$ cat src/rtl/mconverter_fp2int_pkg.sv
// Shared FP16 definitions and per-lane decode record for the FP16 to block fixed-point converter.
package mconverter_fp2int_pkg;

    localparam int MPE_COL    = 16;
    localparam int FP16_EXP_W = 5;
    localparam int FP16_SIG_W = 10;
    localparam int FP16_BIAS  = 15;

    // All-ones exponent marks Inf/NaN.
    localparam logic [FP16_EXP_W-1:0] FP16_EXP_MAX = FP16_EXP_W'(2 * FP16_BIAS + 1);

    typedef struct packed {
        logic                  sign;
        logic [FP16_EXP_W-1:0] exp;
        logic [FP16_SIG_W-1:0] mant;
    } fp16_t;

    typedef struct packed {
        logic                  sign;
        logic [FP16_EXP_W-1:0] e;
        logic [FP16_SIG_W:0]   m;
        logic                  special;
        logic                  nan;
    } lane_t;

    function automatic logic [FP16_EXP_W-1:0] maxExp(input logic [FP16_EXP_W-1:0] a,
                                                     input logic [FP16_EXP_W-1:0] b);
        return (a > b) ? a : b;
    endfunction

endpackage

$ cat src/rtl/mconverter_fp2int_fp16_unpack.sv
// Combinational decode of one FP16 lane into exponent, significand with hidden bit, and special flags.
module fp16_unpack
    import mconverter_fp2int_pkg::*;
(
    input  fp16_t fp_i,
    output lane_t lane_o
);

    // Subnormals and zero share exponent 1 with a cleared hidden bit so they align like normals.
    always_comb begin
        lane_o      = '0;
        lane_o.sign = fp_i.sign;
        if (fp_i.exp == FP16_EXP_MAX) begin
            lane_o.special = 1'b1;
            lane_o.nan     = |fp_i.mant;
        end else if (fp_i.exp == '0) begin
            lane_o.e = FP16_EXP_W'(1);
            lane_o.m = {1'b0, fp_i.mant};
        end else begin
            lane_o.e = fp_i.exp;
            lane_o.m = {1'b1, fp_i.mant};
        end
    end

endmodule

$ cat src/rtl/mconverter_fp2int.sv
// Three-stage valid/ready pipeline turning a row of FP16 operands into signed block fixed-point
// mantissas with one shared biased exponent per row.
module mconverter_fp2int
    import mconverter_fp2int_pkg::*;
#(
    parameter int MPECol = MPE_COL,
    parameter int OUT_W  = 12
) (
    input  logic                          clk,
    input  logic                          rst,
    input  logic                          in_valid,
    output logic                          in_ready,
    input  logic [MPECol-1:0][15:0]       fpIn,
    output logic                          out_valid,
    input  logic                          out_ready,
    output logic [MPECol-1:0][OUT_W-1:0]  intOut,
    output logic [4:0]                    sharedExp,
    output logic [MPECol-1:0]             special
);

    localparam int LEVELS = (MPECol > 1) ? $clog2(MPECol) : 0;
    localparam int P      = 1 << LEVELS;
    localparam logic [OUT_W-1:0] INF_MAG = {1'b0, {(OUT_W-1){1'b1}}};

    logic                         en;
    logic                         s1Valid_q;
    fp16_t [MPECol-1:0]           s1Row_q;
    lane_t                        lane_d [MPECol];
    logic [4:0]                   maxE_d;
    logic                         s2Valid_q;
    lane_t                        s2Lane_q [MPECol];
    logic [4:0]                   s2MaxE_q;
    logic [MPECol-1:0][OUT_W-1:0] intOut_d;
    logic [MPECol-1:0]            special_d;
    logic                         outValid_q;
    logic [MPECol-1:0][OUT_W-1:0] intOut_q;
    logic [4:0]                   sharedExp_q;
    logic [MPECol-1:0]            special_q;

    // Single global stall: every stage, bubbles included, moves only when the output can drain.
    assign en       = !outValid_q | out_ready;
    assign in_ready = en;

    always_ff @(posedge clk) begin
        if (rst) begin
            s1Valid_q <= 1'b0;
            s1Row_q   <= '0;
        end else if (en) begin
            s1Valid_q <= in_valid;
            s1Row_q   <= fpIn;
        end
    end

    for (genvar i = 0; i < MPECol; i++) begin : g_unpack
        fp16_unpack u_unpack (
            .fp_i   (s1Row_q[i]),
            .lane_o (lane_d[i])
        );
    end

    // Max-exponent tree; specials and padding leaves contribute 0 so an all-special row yields 0.
    for (genvar l = 0; l <= LEVELS; l++) begin : g_lvl
        logic [4:0] node [P >> l];
        if (l == 0) begin : g_leaf
            for (genvar i = 0; i < P; i++) begin : g_n
                if (i < MPECol) begin : g_real
                    assign node[i] = lane_d[i].special ? 5'd0 : lane_d[i].e;
                end else begin : g_pad
                    assign node[i] = 5'd0;
                end
            end
        end else begin : g_red
            for (genvar i = 0; i < (P >> l); i++) begin : g_n
                assign node[i] = maxExp(g_lvl[l-1].node[2*i], g_lvl[l-1].node[2*i+1]);
            end
        end
    end
    assign maxE_d = g_lvl[LEVELS].node[0];

    always_ff @(posedge clk) begin
        if (rst) begin
            s2Valid_q <= 1'b0;
            s2Lane_q  <= '{default: '0};
            s2MaxE_q  <= '0;
        end else if (en) begin
            s2Valid_q <= s1Valid_q;
            s2Lane_q  <= lane_d;
            s2MaxE_q  <= maxE_d;
        end
    end

    // Alignment: shifts of OUT_W-1 or more flush the lane to zero; truncation is toward zero.
    always_comb begin
        logic [4:0]       sh;
        logic [OUT_W-2:0] ext;
        logic [OUT_W-2:0] mag;
        sh        = '0;
        ext       = '0;
        mag       = '0;
        intOut_d  = '0;
        special_d = '0;
        for (int i = 0; i < MPECol; i++) begin
            sh  = s2MaxE_q - s2Lane_q[i].e;
            ext = (OUT_W-1)'(s2Lane_q[i].m) << (OUT_W - 12);
            mag = (32'(sh) >= 32'(OUT_W - 1)) ? '0 : (ext >> sh);
            special_d[i] = s2Lane_q[i].special;
            if (s2Lane_q[i].special) begin
                if (s2Lane_q[i].nan) begin
                    intOut_d[i] = '0;
                end else begin
                    intOut_d[i] = s2Lane_q[i].sign ? -INF_MAG : INF_MAG;
                end
            end else begin
                intOut_d[i] = s2Lane_q[i].sign ? -{1'b0, mag} : {1'b0, mag};
            end
        end
    end

    always_ff @(posedge clk) begin
        if (rst) begin
            outValid_q  <= 1'b0;
            intOut_q    <= '0;
            sharedExp_q <= '0;
            special_q   <= '0;
        end else if (en) begin
            outValid_q  <= s2Valid_q;
            intOut_q    <= s2Valid_q ? intOut_d : '0;
            sharedExp_q <= s2Valid_q ? s2MaxE_q : 5'd0;
            special_q   <= s2Valid_q ? special_d : '0;
        end
    end

    assign out_valid = outValid_q;
    assign intOut    = intOut_q;
    assign sharedExp = sharedExp_q;
    assign special   = special_q;

endmodule

$ cat config.mk
export PLATFORM = asap7
export DESIGN_NAME = mconverter_fp2int
export DESIGN_NICKNAME = d
export VERILOG_FILES = /design/src/rtl/mconverter_fp2int_pkg.sv /design/src/rtl/mconverter_fp2int_fp16_unpack.sv /design/src/rtl/mconverter_fp2int.sv
export SDC_FILE = /design/constraint.sdc
export NUM_CORES = 2
export LEC_CHECK = 0
export ABC_AREA = 1
export BUFFER_PORTS_ARGS = -buffer_cell BUFx3_ASAP7_75t_R
export CAP_MARGIN = 20
export CORE_AREA = 1.5 1.5 53.2 38
export CORNER = BC
export CTS_CLUSTER_SIZE = 14
export DETAILED_ROUTE_END_ITERATION = 7
export DIE_AREA = 0 0 54.7 39.5
export PLACE_DENSITY_LB_ADDON = 0.08
export SETUP_SLACK_MARGIN = 15.0
export SLEW_MARGIN = 40
export SYNTH_ARGS = -nofsm -noshare
export SYNTH_HDL_FRONTEND = slang
export SYNTH_SLANG_ARGS = --single-unit
$ cat constraint.sdc
# times in ps, capacitances in fF
create_clock -name clk -period 676 [get_ports clk]
set_input_delay 202.8 -clock clk [delete_from_list [all_inputs] [get_ports clk]]
set_output_delay 202.8 -clock clk [all_outputs]
set_load 10 [all_outputs]
$ cat asap7_excerpts/config.mk
# Excerpt of asap7/config.mk
# The design's config.mk overrides what is set with ?=.
export DONT_USE_CELLS          = *x1p*_ASAP7* *xp*_ASAP7*
export DONT_USE_CELLS          += SDF* ICG*
export IO_PLACER_H             ?= M4
export IO_PLACER_V             ?= M5
export PLACE_DENSITY ?= 0.60
export MIN_ROUTING_LAYER       ?= M2
export MIN_CLK_ROUTING_LAYER   ?= M4
export MAX_ROUTING_LAYER       ?= M7
$ cat asap7_excerpts/tech.lef
# Excerpt of asap7/lef/asap7_tech_1x_201209.lef
LAYER M1
  TYPE ROUTING ;
  DIRECTION VERTICAL ;
  PITCH 0.036 ;
  WIDTH 0.018 ;
END M1
LAYER M2
  TYPE ROUTING ;
  DIRECTION HORIZONTAL ;
  WIDTH 0.018 ;
  PITCH 0.045 0.036 ;
END M2
LAYER M3
  TYPE ROUTING ;
  DIRECTION VERTICAL ;
  PITCH 0.036 ;
  WIDTH 0.018 ;
END M3
LAYER M4
  TYPE ROUTING ;
  DIRECTION HORIZONTAL ;
  PITCH 0.048 ;
  WIDTH 0.024 ;
END M4
LAYER M5
  TYPE ROUTING ;
  DIRECTION VERTICAL ;
  PITCH 0.048 ;
  WIDTH 0.024 ;
END M5
LAYER M6
  TYPE ROUTING ;
  DIRECTION HORIZONTAL ;
  PITCH 0.064 ;
  WIDTH 0.032 ;
END M6
LAYER M7
  TYPE ROUTING ;
  DIRECTION VERTICAL ;
  PITCH 0.064 ;
  WIDTH 0.032 ;
  TYPE ROUTING ;
  DIRECTION VERTICAL ;
END M7
# Excerpt of asap7/lef/asap7sc7p5t_28_R_1x_220121a.lef
SITE asap7sc7p5t
  CLASS CORE ;
  SIZE 0.054 BY 0.270 ;
END asap7sc7p5t
$ cat asap7_excerpts/setRC.tcl
# Excerpt of asap7/setRC.tcl
# kohm/um and fF/um, for estimates until the routed wires are extracted.
set_layer_rc -layer M2 -resistance 4.62311E-02 -capacitance 1.84542E-01
set_layer_rc -layer M3 -resistance 3.63251E-02 -capacitance 1.53955E-01
set_layer_rc -layer M4 -resistance 2.03083E-02 -capacitance 1.89434E-01
set_layer_rc -layer M5 -resistance 1.93005E-02 -capacitance 1.71593E-01
set_layer_rc -layer M6 -resistance 1.18619E-02 -capacitance 1.76146E-01
set_layer_rc -layer M7 -resistance 1.25311E-02 -capacitance 1.47030E-01
set_wire_rc -signal -resistance 3.23151E-02 -capacitance 1.73323E-01
set_wire_rc -clock -resistance 5.13971E-02 -capacitance 1.44549E-01
$ cat asap7_excerpts/cells.lib
/* Excerpt of the cell library that the flow read, with its values unchanged. Cells: for some kinds
   of gate, the type with the most instances after synthesis. Some cells of the worst setup path
   after layout are included. Delay tables are given for some arcs of that path. All files have the
   units and conditions of the first. Other cells, attributes and tables are omitted. */
/* asap7/lib/NLDM/asap7sc7p5t_AO_RVT_FF_nldm_211120.lib.gz */
library (asap7sc7p5t_AO_RVT_FF_nldm_211120) {
  delay_model : table_lookup;
  capacitive_load_unit (1,ff);
  leakage_power_unit : "1pW";
  time_unit : "1ps";
  voltage_unit : "1V";
  nom_temperature : 0;
  nom_voltage : 0.77;
  operating_conditions (PVT_0P77V_0C) {
    process : 1;
    temperature : 0;
    voltage : 0.77;
  }
  lu_table_template (delay_template_7x7_x1) {
    variable_1 : input_net_transition;
    variable_2 : total_output_net_capacitance;
  }
  cell (AO21x1_ASAP7_75t_R) {
    area : 0.08748;
    leakage_power () {
      value : 82.0151;
    }
    pin (Y) {
      direction : output;
      function : "(A1 * A2) + (B)";
    }
    pin (A1) {
      direction : input;
      capacitance : 0.620008;
      rise_capacitance : 0.620008;
      fall_capacitance : 0.611597;
    }
    pin (A2) {
      direction : input;
      capacitance : 0.634173;
      rise_capacitance : 0.634173;
      fall_capacitance : 0.634001;
    }
    pin (B) {
      direction : input;
      capacitance : 0.634463;
      rise_capacitance : 0.626818;
      fall_capacitance : 0.634463;
    }
  }
  cell (AOI21x1_ASAP7_75t_R) {
    area : 0.11664;
    pin (Y) {
      direction : output;
      function : "(!A1 * !B) + (!A2 * !B)";
      timing () {
        related_pin : "A2";
        timing_sense : negative_unate;
        timing_type : combinational;
        cell_rise (delay_template_7x7_x1) {
          index_1 ("5, 10, 20, 40, 80, 160, 320");
          index_2 ("0.36, 0.72, 1.44, 2.88, 5.76, 11.52, 23.04");
          values ( \
            "6.61904, 7.57595, 9.43794, 13.1391, 20.4504, 35.0378, 64.2007", \
            "7.76555, 8.77546, 10.6628, 14.3608, 21.6687, 36.3202, 65.4578", \
            "9.39493, 10.5845, 12.7651, 16.7629, 24.143, 38.7732, 67.8957", \
            "11.7534, 13.1869, 15.8286, 20.4805, 28.7235, 43.594, 72.5818", \
            "15.2158, 17.0023, 20.3459, 26.1667, 36.0269, 52.7429, 82.5106", \
            "20.6427, 22.9044, 27.1395, 34.3163, 46.5634, 66.3428, 100.886", \
            "29.273, 32.1719, 37.6842, 47.0505, 62.379, 87.3435, 128.041" \
          );
        }
      }
    }
    pin (A1) {
      direction : input;
      capacitance : 1.23979;
      rise_capacitance : 1.22328;
      fall_capacitance : 1.23979;
    }
    pin (A2) {
      direction : input;
      capacitance : 1.08977;
      rise_capacitance : 1.08884;
      fall_capacitance : 1.08977;
    }
    pin (B) {
      direction : input;
      capacitance : 1.24162;
      rise_capacitance : 1.24162;
      fall_capacitance : 1.23913;
    }
  }
}
/* asap7/lib/NLDM/asap7sc7p5t_INVBUF_RVT_FF_nldm_220122.lib.gz */
library (asap7sc7p5t_INVBUF_RVT_FF_nldm_211120) {
  cell (INVx1_ASAP7_75t_R) {
    area : 0.04374;
    leakage_power () {
      value : 32.6162;
    }
    pin (Y) {
      direction : output;
      function : "!A";
    }
    pin (A) {
      direction : input;
      capacitance : 0.683716;
      rise_capacitance : 0.683678;
      fall_capacitance : 0.683716;
    }
  }
}
/* asap7/lib/NLDM/asap7sc7p5t_OA_RVT_FF_nldm_211120.lib.gz */
library (asap7sc7p5t_OA_RVT_FF_nldm_211120) {
  lu_table_template (delay_template_7x7_x1) {
    variable_1 : input_net_transition;
    variable_2 : total_output_net_capacitance;
  }
  cell (OAI21x1_ASAP7_75t_R) {
    area : 0.11664;
    pin (Y) {
      direction : output;
      function : "(!A1 * !A2) + (!B)";
      timing () {
        related_pin : "A2";
        timing_sense : negative_unate;
        timing_type : combinational;
        cell_rise (delay_template_7x7_x1) {
          index_1 ("5, 10, 20, 40, 80, 160, 320");
          index_2 ("0.72, 1.44, 2.88, 5.76, 11.52, 23.04, 46.08");
          values ( \
            "7.62249, 9.5004, 13.1941, 20.5259, 35.1274, 64.3086, 122.646", \
            "8.79694, 10.7015, 14.4116, 21.754, 36.3768, 65.5727, 123.861", \
            "10.6223, 12.7978, 16.8088, 24.1873, 38.8103, 68.0325, 126.366", \
            "13.2696, 15.9262, 20.5735, 28.794, 43.4584, 72.717, 131.206", \
            "17.2274, 20.5181, 26.2519, 36.0986, 52.9224, 82.4706, 140.835", \
            "23.354, 27.4966, 34.5892, 46.7621, 66.4664, 100.974, 160.968", \
            "32.9131, 38.2257, 47.4283, 62.7154, 87.3468, 128.026, 197.173" \
          );
        }
      }
    }
    pin (A1) {
      direction : input;
      capacitance : 1.23921;
      rise_capacitance : 1.23921;
      fall_capacitance : 1.22492;
    }
    pin (A2) {
      direction : input;
      capacitance : 1.07892;
      rise_capacitance : 1.07761;
      fall_capacitance : 1.07892;
    }
    pin (B) {
      direction : input;
      capacitance : 1.37889;
      rise_capacitance : 1.37827;
      fall_capacitance : 1.37889;
    }
  }
}
/* asap7/lib/NLDM/asap7sc7p5t_SEQ_RVT_FF_nldm_220123.lib */
library (asap7sc7p5t_SEQ_RVT_FF_nldm_220123) {
  cell (DFFHQNx1_ASAP7_75t_R) {
    area : 0.2916;
    leakage_power () {
      value : 150.698;
    }
    pin (QN) {
      direction : output;
      function : "IQN";
    }
    pin (CLK) {
      direction : input;
      capacitance : 0.52201;
      rise_capacitance : 0.517449;
      fall_capacitance : 0.52201;
    }
    pin (D) {
      direction : input;
      capacitance : 0.62135;
      rise_capacitance : 0.62135;
      fall_capacitance : 0.619256;
    }
    ff (IQN,IQNN) {
      clocked_on : "CLK";
      next_state : "!D";
    }
  }
}
# Use of the excerpt's cells after synthesis
# synth_cells_by_type
cell,count,area_um2
INVx1,956,41.815
DFFHQNx1,781,227.740
AO21x1,743,64.998
AOI21x1,212,24.728
OAI21x1,156,18.196
types not in the excerpt (33),3647,367.489
all cells,6495,744.965

# Cell delays on the worst setup path of the routed design
# With extracted wires. A load is pins plus wire; the timer also models wire resistance, so a delay can differ from the table's value at that load.
# layout_launch
kind,reg-to-reg
launch_clk_at_ps,75.7
# layout_arcs
cell,arc,edge_in_out,input_wire_delay_ps,in_slew_ps,load_cap_fF,arc_delay_ps
DFFHQNx1,CLK to QN,rise to fall,0.0,12.0,6.95,55.0
NOR2x2,B to Y,fall to rise,1.0,45.9,5.00,20.0
NAND2x2,B to Y,rise to fall,0.8,28.0,2.34,9.9
OAI21x1,A2 to Y,fall to rise,0.1,12.9,5.52,21.6
INVx1,A to Y,rise to fall,0.6,42.6,3.98,22.3
NAND2x1,B to Y,fall to rise,0.1,29.7,1.35,14.4
NAND2x1,A to Y,rise to fall,0.1,19.2,1.21,8.8
AOI21x1,A2 to Y,fall to rise,0.1,10.8,12.05,36.6
INVx4,A to Y,rise to fall,2.6,78.1,7.66,18.1
OAI21x1,A1 to Y,fall to rise,0.6,26.0,1.14,14.1
NAND2x1,B to Y,rise to fall,0.1,17.5,3.79,14.7
INVx1,A to Y,fall to rise,0.8,22.4,3.85,19.2
[... 4 more ...],n/a,n/a,n/a,n/a,n/a,n/a
NAND2x1,A to Y,rise to fall,0.1,22.8,2.65,12.7
AOI21x1,A2 to Y,fall to rise,0.2,18.0,2.99,16.5
AOI21x1,A1 to Y,rise to fall,0.2,23.7,8.33,26.8
INVx4,A to Y,fall to rise,0.9,44.2,5.35,14.8
OAI21x1,A1 to Y,rise to fall,0.2,18.7,1.16,8.6
NAND2x1,A to Y,fall to rise,0.1,13.8,4.00,19.3
INVx1,A to Y,rise to fall,0.8,30.3,1.13,10.2
OAI21x1,A2 to Y,fall to rise,0.1,12.5,3.10,15.5
NOR3x1,C to Y,rise to fall,0.4,24.9,7.25,31.3
NOR2x2,B to Y,fall to rise,0.5,46.9,4.76,19.9
AOI21x1,A2 to Y,rise to fall,0.2,27.1,1.21,10.2
AOI21x1,A2 to Y,fall to rise,0.1,13.7,2.21,13.3
# layout_path_end
t_arrival_ps,629.4
required_ps,736.4
path_slack_ps,107.0

==> impl_summary.md <==
Yosys
Of all flip-flops after synthesis, the portion carrying an async set or reset was 0%. In this run the cell area of the synthesized design comes to approximately 740 um2. Sequential cells were found to cover 30.6% of the synthesized design area. Averaged over all synthesized cells, the footprint is 0.115 um2. The cell count after synthesis came out at 6495. The number of warning messages in the yosys log is 1. Counting every net in the synthesized netlist gives 6803. The most instantiated flip-flop cell in the synthesis netlist is DFFHQNx1_ASAP7_75t_R. The number of synthesized register bits is 781.

The number of library cell types mapped by synthesis is 38.

Worst setup path
In this run the worst path has a maximum fanout of 12. The most critical setup path has its startpoint at s1Row_q[237]. Together, buffers and inverters on the worst path number 6. The cell with the biggest individual delay on the critical path is DFFHQNx1_ASAP7_75t_R. The startpoint kind of the worst setup timing path is a flop. Data on the critical path is required at its endpoint by 736 ps.

The endpoint of the worst register-to-register path is s2MaxE_q[0]. The setup slack of the most critical reg-to-reg path is 107 ps. The startpoint identified for the worst register-to-register timing path is s1Row_q[237]. The critical path is of the reg2reg type.

Among cell families on the critical path, the largest total delay comes from compound AO/OA/AOI/OAI gates. The number of cells traversed by the worst register-to-register path is 27. Following the worst setup path forward leads to its endpoint at s2MaxE_q[0]. On the worst path, the slowest cell contributes a delay of 55 ps. The endpoint class of the critical path is a flop.

Data on the critical path arrives at its endpoint at roughly 630 ps. The critical path crosses 27 cells after its start point.

Floorplan
Row generation in the floorplan step produced roughly 130 rows. The die covers 0.00216 mm2. For this configuration, the core starts out at a cell density of 39.8%.

The placeable core region is 0.00187 mm2. The floorplan step set the die width to 54.7 um. 475 I/O pins were placed. The height of the die is 39.5 um.

CTS
The number of clock buffers added by TritonCTS is 61. The tree built by TritonCTS fans out to 781 sinks. TritonCTS built the clock tree.

The clock insertion delay at the later pin of the skew report is 78 ps. The clock tree synthesis step divided the H-tree into 2 levels. Counting along the longest clock path gives a buffer depth of 3.

Once the clock tree was built, the setup fixing pass inserted 0 buffers. CTS placed an instance of BUFx16f_ASAP7_75t_R at the clock tree root. Buffers inserted to repair hold after CTS numbered 0.

After clock tree synthesis, the clock-pin slew on the worst setup and hold paths is between 10 and 15 ps. The total of cells resized after clock tree synthesis is 0.

Run status
The flow ran to the end, and the final reports show no timing, DRC or antenna violations.

Hold path
The worst hold path belongs to the class reg2reg.

STA
The worst-margin pin slew is 188 ps. After layout, the worst setup slack is 107 ps. The maximum clock frequency is 1760 MHz. For the finished layout, the period the worst path requires is 569 ps. The final setup violation count is 0. The clock tree skew after final layout is 10.5 ps.

Setup repair after global routing left no endpoint under its margin. The number of failing hold endpoints at the final stage is 0. Measured against its own limit, the worst slew margin works out to 41.3%.

The count of final max-slew check failures came to 0. The total negative slack is 0 ps. The smallest hold slack is approximately 44 ps. In the finished design, the share of the clock period the worst path needs comes to a little over four fifths.

Power and ir drop
Net switching is between 30% and 40% of the power. In this run the power spent charging and discharging nets is 3.13 mW. The power density of the placed cells is 10000 mW/mm2.

Per report_power, the combinational group accounts for 52.8% of the total. The internal portion of the total power is approximately 5.0 mW. The total design power is slightly above 8 mW. Across the VDD grid, the largest voltage drop is 3.48 mV. The clock network burns ~23% of the power. The relative contribution of sequential cells to total power is about a quarter. Summed over all cells, the static leakage comes to 553 nW.

Route
In the routed design, unresolved DRC markers number 0. The count of nets left with antenna violations once routing finished came out at 0. The number of vias per cell is 7.64.

The routed wire length is approximately 19000 um. The DRC marker count from the first detailed-route iteration is approximately 1.0k. Dividing the detail-routed wire length by the instance count gives approximately 2.7 um. The via total after detailed routing is 54.6k. The number of iterations in the first detailed-routing pass is 4.

Placement
In this run the tool buffered the top-level ports with 474 buffer cells. The half-perimeter wire length of the detailed placement result is 14300 um. At the end of routability-driven placement, the weighted congestion stood at 0.573. After detailed placement, the design holds a cell count of 7078. Timing analysis after detailed placement gives a worst setup slack of 115 ps.

Global routing
The all-layer global routing usage is 10.2%. The fraction of M4 tracks used by global routing is under 10%. The most used routing layer is M2. In the global route stage, M2 resource usage came out at 26.9%. Global routing finished with a remaining overflow of 0. The M3 capacity usage during global routing is 18.9%.

Entering global routing, the biggest net connects 116 pins. The number of global-route vias before repair is 47.9k. The wire length of the first global-routing pass is 28300 um.

Layout
The share of layout cells above drive strength 1 is roughly a third. The net count of the finished layout is 7060. For this run, the number of standard cells in the final layout without fillers is 7156.

The final antenna diode count is 0. Relative to the synthesized area, the layout overhead comes to 8.68%.

Run
Max-cap violations in this run came to 0.
-- cells in the mapped netlist (9+ instances only) --
cell / number / area share [%]
OA211x2_ASAP7_75t_R: 115 / 1.8
AO32x1_ASAP7_75t_R: 163 / 2.6
XNOR2x2_ASAP7_75t_R: 50 / 1.1
FAx1_ASAP7_75t_R: 48 / 1.3
AND4x1_ASAP7_75t_R: 30 / 0.41
AO21x1_ASAP7_75t_R: 743 / 8.7
NAND2x2_ASAP7_75t_R: 28 / 0.55
AOI22x1_ASAP7_75t_R: 32 / 0.63
NOR2x1_ASAP7_75t_R: 473 / 5.6
OAI22x1_ASAP7_75t_R: 40 / 0.78
NAND3x1_ASAP7_75t_R: 92 / 2.0
AOI21x1_ASAP7_75t_R: 212 / 3.3
XOR2x2_ASAP7_75t_R: 122 / 2.6
AO22x1_ASAP7_75t_R: 42 / 0.74
OR4x1_ASAP7_75t_R: 16 / 0.22
NAND2x1_ASAP7_75t_R: 567 / 6.7
NOR2x2_ASAP7_75t_R: 19 / 0.37
DFFHQNx1_ASAP7_75t_R: 781 / 31
OR2x2_ASAP7_75t_R: 12 / 0.14
BUFx2_ASAP7_75t_R: 365 / 3.6
OAI21x1_ASAP7_75t_R: 156 / 2.4
AND3x1_ASAP7_75t_R: 139 / 1.6
INVx1_ASAP7_75t_R: 956 / 5.6
OA21x2_ASAP7_75t_R: 601 / 8.2
OR3x1_ASAP7_75t_R: 9 / 0.11
AND2x2_ASAP7_75t_R: 627 / 7.4
-- registers in the layout, indices dropped and copies added, names as in the netlist --
signal	cells
special	16
s2Valid_q	1
s1Row_q	256
s1Valid_q	1
s2Lane_q	304
s2MaxE_q	5
out_valid	1
sharedExp	5
intOut	192
-- worst min-delay path by stage --
stage / from / end / cells after the start
floorplan: s1Row_q[111] / s1Row_q[111] / 2
global placement: s1Row_q[239] / s1Row_q[239] / 2
detailed placement: s1Row_q[255] / s1Row_q[255] / 2
CTS: s1Row_q[248] / s2Lane_q[0] / 3
global route: s1Row_q[161] / s2Lane_q[98] / 2
finish: s1Row_q[161] / s2Lane_q[98] / 2
-- metal layers --
| layer | wire, um | up-vias |
|---|---|---|
| M1 | - | 21600 |
| M2 | 8780 | 30400 |
| M3 | 8450 | 2126 |
| M4 | 1390 | 462 |
| M5 | 499 | 0 |
| M6 | 0 | 0 |
| M7 | 0 | - |
-- cells by family (layout without fill, tap and decap cells) --
family / Yosys count / in the layout / synth area share (%)
compound gates: 2119 / 2119 / 29.5
simple gates: 2033 / 2033 / 25.4
buf+inv: 1342 / 1599 / 9.44
flops: 781 / 781 / 30.6
xor+xnor: 172 / 172 / 3.70
fa+ha+maj: 48 / 48 / 1.32
-- power groups by stage --
stage               Clock [mW]  Sequential, mW  Combinational [mW]
finish                    1.86            1.96                4.28
global route              1.94            1.97                4.48
CTS                       1.89            1.97                4.28
detailed placement           0            2.01                4.27
global placement             0            2.01                4.26
floorplan                    0            1.99                3.83
-- worst reg2reg max path, delay by kind of cell, from the launching register on --
kind                   cells  stage delay [ps]
DFF                        1               55
buffers and inverters      6              102
AOI/OAI and AO/OA         11              217
and+or+nand+nor           10              179
-- metrics by stage --
| stage | cell area, um2 | utilization (%) |
|---|---|---|
| finish | 810 | 43.3 |
| global route | 810 | 43.3 |
| CTS | 805 | 43.1 |
| detailed placement | 779 | 41.7 |
| global placement | 778 | 41.6 |
| floorplan | 745 | - |
-- layout by cell type, fill, tap and decap left out, types with 21 or more instances in the layout --
master / instances
INVx1_ASAP7_75t_R: 951
DFFHQNx1_ASAP7_75t_R: 780
AO21x1_ASAP7_75t_R: 743
AND2x2_ASAP7_75t_R: 627
OA21x2_ASAP7_75t_R: 601
NAND2x1_ASAP7_75t_R: 567
BUFx3_ASAP7_75t_R: 526
NOR2x1_ASAP7_75t_R: 471
AOI21x1_ASAP7_75t_R: 212
AO32x1_ASAP7_75t_R: 163
OAI21x1_ASAP7_75t_R: 156
AND3x1_ASAP7_75t_R: 139
XOR2x2_ASAP7_75t_R: 122
OA211x2_ASAP7_75t_R: 115
NAND3x1_ASAP7_75t_R: 92
BUFx24_ASAP7_75t_R: 56
XNOR2x2_ASAP7_75t_R: 50
FAx1_ASAP7_75t_R: 48
AO22x1_ASAP7_75t_R: 42
OAI22x1_ASAP7_75t_R: 40
AOI22x1_ASAP7_75t_R: 32
AND4x1_ASAP7_75t_R: 30
NAND2x2_ASAP7_75t_R: 28
NOR2x2_ASAP7_75t_R: 21
-- final cells by class --
type	count	area (um2)
fill	9841	1060
tap	404	11.8
sequential	781	228
timing repair buffer	566	53.8
clock buffer	63	26.4
multi-input combinational	4372	447
inverter	970	42.9
Note: power is estimated with default switching activity, not from simulation.
